--- config.mk ---
export PLATFORM = asap7
export DESIGN_NAME = regfile_wb_arbiter
export DESIGN_NICKNAME = d
export VERILOG_FILES = /design/src/rtl/regfile_wb_arbiter.sv
export SDC_FILE = /design/constraint.sdc
export NUM_CORES = 1
export LEC_CHECK = 0
export ABC_CLOCK_PERIOD_IN_PS = 200
export BUFFER_PORTS_ARGS = -buffer_cell BUFx4_ASAP7_75t_R
export CAP_MARGIN = 30
export CORE_UTILIZATION = 40
export CORNER = BC
export CTS_CLUSTER_DIAMETER = 30
export DETAILED_ROUTE_END_ITERATION = 6
export PLACE_DENSITY = 0.85
export SLEW_MARGIN = 5
export SYNTH_ARGS = -nofsm -noshare
export SYNTH_HDL_FRONTEND = slang
export SYNTH_SLANG_ARGS = --single-unit
--- constraint.sdc ---
# times in ps, capacitances in fF
create_clock -name clk -period 200 [get_ports clk]
set_input_delay 0 -clock clk [delete_from_list [all_inputs] [get_ports clk]]
set_output_delay 0 -clock clk [all_outputs]
set_load 1 [all_outputs]
--- src/rtl/regfile_wb_arbiter.sv ---
// Round-robin arbiter sharing the single regfile write port among N_REQ writeback
// requesters (ALU pipe, load unit, mul/div, ...).
//
// Ports:
//   clk        posedge clock
//   reset      synchronous, active-low
//   hold       1 = grant nothing this cycle
//   req_valid  per-requester write pending
//   req_addr   per-requester destination register
//   req_data   per-requester write data
//   req_ready  combinational grant; transfer when req_valid[i] && req_ready[i]
//   W_addr     registered regfile write address
//   W_data     registered regfile write data
//   wr_enable  registered regfile write enable (low for writes to $0)
//   grant_id   registered index of the requester accepted last cycle
//   busy       something is pending but nobody was granted this cycle
module regfile_wb_arbiter #(
  parameter int unsigned width = 32,
  parameter int unsigned N_REQ = 3,
  parameter int unsigned PTR_W = 3
) (
  input  logic                        clk,
  input  logic                        reset,
  input  logic                        hold,
  input  logic [N_REQ-1:0]            req_valid,
  input  logic [N_REQ-1:0][4:0]       req_addr,
  input  logic [N_REQ-1:0][width-1:0] req_data,
  output logic [N_REQ-1:0]            req_ready,
  output logic [4:0]                  W_addr,
  output logic [width-1:0]            W_data,
  output logic                        wr_enable,
  output logic [PTR_W-1:0]            grant_id,
  output logic                        busy
);

  logic [PTR_W-1:0] rr_ptr_q;
  logic             grant_valid;
  logic [PTR_W-1:0] grant_idx;
  logic [4:0]       sel_addr;
  logic [width-1:0] sel_data;

  // Two passes: the first only looks at indices >= rr_ptr, the second takes the lowest
  // valid index overall, which covers the wrapped-around part of the scan.
  always_comb begin
    req_ready   = '0;
    grant_valid = 1'b0;
    grant_idx   = '0;
    sel_addr    = '0;
    sel_data    = '0;
    if (reset && !hold) begin
      for (int unsigned pass = 0; pass < 2; pass++) begin
        for (int unsigned i = 0; i < N_REQ; i++) begin
          if (!grant_valid && req_valid[i] && ((pass != 0) || (PTR_W'(i) >= rr_ptr_q))) begin
            grant_valid  = 1'b1;
            grant_idx    = PTR_W'(i);
            sel_addr     = req_addr[i];
            sel_data     = req_data[i];
            req_ready[i] = 1'b1;
          end
        end
      end
    end
  end

  assign busy = (|req_valid) & ~(|req_ready);

  always_ff @(posedge clk) begin
    if (!reset) begin
      rr_ptr_q  <= '0;
      W_addr    <= '0;
      W_data    <= '0;
      wr_enable <= 1'b0;
      grant_id  <= '0;
    end else begin
      wr_enable <= 1'b0;
      if (grant_valid) begin
        W_addr    <= sel_addr;
        W_data    <= sel_data;
        grant_id  <= grant_idx;
        // $0 writes are accepted but never reach the regfile
        wr_enable <= (sel_addr != 5'd0);
        // Served requester drops to lowest priority; wrap keeps rr_ptr below N_REQ
        rr_ptr_q  <= (grant_idx == PTR_W'(N_REQ - 1)) ? '0 : grant_idx + PTR_W'(1);
      end
    end
  end

endmodule

==> results.cfg <==
[outcome]
status = completed

[floorplanning]
pin_count = 162
dieArea_um2 = 119
die_h_um = 10.9
floorplan.initialDensity = 0.414
core-area_um2 = 76.5
num_rows = 32
die_w_um = 10.9

[clock_tree]
clock_sinks = 41
clk_pin_slew_ps = 27
cts_inserted_buffers = 5
htreeDepth = 2
insertion_delay_ps = 39
root_buffer = BUFx2
ctsLongestPathBuffers = 2
cts_tree = done

[yosys]
synth_comb_area_leader = compound AO/OA/AOI/OAI gates
synth_cells = 250
synth_xor_area_frac = 0
synth_compound_area_frac = 0.354
ys_seq_elements = 41
syn_area_um2 = 31.7
synth_flop_cell = DFFHQNx1
yosys_warnings = 1
yosysUniqueCellTypes = 21
synthAdderAreaFrac = 0
synthArstFlopShare = 0
synth-simple-area-share = 0.141
seq_area_frac_synth = 0.377
syn_avg_cell_area_um2 = 0.127
syn_nets = 367

[setup_path]
start_kind = flop
end_kind = flop
crit_path_max_incr_delay_ps = 51
crit_slowest_cell = DFFHQNx1
critical_path.top_delay_family = compound AO/OA/AOI/OAI gates
cp_cell_sequence = INVx3 > AO21x1 > AOI221x1 > BUFx3 > BUFx3 > AO222x2 > AO21x1
cp.required_ps = 240
worst-setup-path-type = reg -> reg
path_max_fanout = 15
cp.buffers_inverters = 3
cp.arrival_ps = 237

[drt]
drtIter0Drc = 170
wirelength_mm = 1.10
vias = 3681
drc_errors = 0
final_antenna_net_count = 0
via_per_inst = 6.44
first_pass_iters = 4
wl_per_cell_um = 1.92

[hold_path]
hold_class = in -> reg

[power_and_ir_drop]
leakagePower_nw = 37.0
power.internal_mw = 0.668
powerDensity_nw_per_um2 = 15300
seq_power_share = 0.393
pwr-share-clk = 0.236
switching_share = 0.248
p_switching_mw = 0.220
combPwrFrac = 0.371
vdd_drop_max_v = 0.00467

[grt]
grt_overflow_total = 0
gr-usage-all-layers = 0.112
grt_max_degree = 41
grt_pass1_vias = 3649
grt_pass1_wl_mm = 1.72

[layout]
diodes = 0
nets = 624
mostFrequentLayoutCells = BUFx4, BUFx2, INVx1
area_growth_pct = 82.4
drive_gt1_frac = 0.673
final_common_cell = BUFx4
final_cell_count_no_fill = 572

[place]
pre_cts_ws_ps = 3.82
gp_congestion = 0.528
placed_cells = 460
dp_hpwl_um = 749
portBuffers = 160

[sta]
slew_viol_final = 0
finalCritPeriodShare = 0.985
worst_pin_slew_ps = 94.8
slew_headroom = 0.704
rsz0062_at_grt = true
setup_viol = 0
hold_viol_final = 0
post-route-min-period_ps = 197
fmax_mhz = 5080
setup_ws_ps = 3.00
fin_skew_ps = 3.01

[run]
drv_cap = 0
[final timing paths]
kind,start,to,slack (ps),cells after the start
min,req_addr[14],wr_enable,4,4
max reg2reg,grant_id[0],W_data[19],3,7
max,grant_id[0],W_data[19],3,7
min reg2reg,W_data[10],W_data[10],54,3
[Yosys cell counts (2+ instances only)]
master | number | area (um^2)
OR2x2 | 2 | 0.175
BUFx3 | 2 | 0.175
AND3x1 | 35 | 3.06
BUFx2 | 23 | 1.68
DFFHQNx1 | 41 | 12.0
AO22x1 | 5 | 0.656
AO21x1 | 35 | 3.06
INVx3 | 2 | 0.146
OA21x2 | 6 | 0.612
INVx1 | 43 | 1.88
AO222x2 | 36 | 6.30
AND2x2 | 11 | 0.962
[flip-flops by register name, indices dropped and copies added (netlist names)]
signal / cells
W_data: 32
W_addr: 5
rr_ptr_q: 1
wr_enable: 1
grant_id: 2
[stage by stage]
step / setup TNS (ps) / utilization / hold slack, ps / instance area (um^2) / total power, mW
5_1_grt: -2.54 / 0.756 / 2.76 / 57.8 / 0.911
3_3_place_gp: 0 / 0.641 / 37.4 / 49.1 / 0.637
6_report: 0 / 0.756 / 3.76 / 57.8 / 0.888
3_5_place_dp: 0 / 0.641 / 37.6 / 49.1 / 0.639
2_1_floorplan: 0 / - / 20.0 / 31.7 / 0.503
4_1_cts: 0 / 0.752 / 2.66 / 57.6 / 0.887
[worst register-to-register path: stages, from the launching register on]
cell and delay [ps]:
DFFHQNx1 51, INVx3 12, AO21x1 15, AOI221x1 20, BUFx3 24, BUFx3 22, AO222x2 39, AO21x1 15
[kinds of logic after synthesis]
| group | after synthesis |
|---|---|
| other cells | 1 |
| compound gates | 86 |
| simple gates | 51 |
| flops | 41 |
| buf+inv | 71 |
[what timing repair did]
| action | in CTS | in global routing |
|---|---|---|
| endpoints found under the setup margin | 3 | 14 |
| gates resized for setup | 4 | 1 |
| gates cloned | 0 | 0 |
| pin swaps | 1 | 1 |
| setup buffers | 4 | 4 |
| endpoints found under the hold margin | 36 | 0 |
| hold buffers | 97 | 0 |
[power by group through the flow]
stage / combinational, mW / clock (mW) / sequential, mW
global route: 0.341 / 0.220 / 0.350
global placement: 0.276 / 0 / 0.360
detailed placement: 0.278 / 0 / 0.361
CTS: 0.326 / 0.213 / 0.349
finish: 0.329 / 0.210 / 0.349
floorplan: 0.143 / 0 / 0.360
[metal layers]
metal | wire [um] | up-vias | share of wire | track usage
M7 | 0 | - | 0 | 0
M6 | 0 | 0 | 0 | 0
M5 | 106 | 0 | 0.096 | 0.0674
M4 | 152 | 119 | 0.14 | 0.0558
M3 | 515 | 346 | 0.47 | 0.216
M2 | 326 | 1785 | 0.30 | 0.210
M1 | - | 1431 | - | -
[layout make-up]
| cell class | instances | area, um^2 |
|---|---|---|
| tap | 64 | 1.87 |
| clock buffer | 8 | 0.904 |
| tie | 1 | 0.0437 |
| timing repair buffer | 276 | 25.3 |
| multi-input combinational | 137 | 15.7 |
| fill | 341 | 18.7 |
| sequential | 41 | 12.0 |
| inverter | 45 | 2.03 |
(Power assumes the default switching activity.)
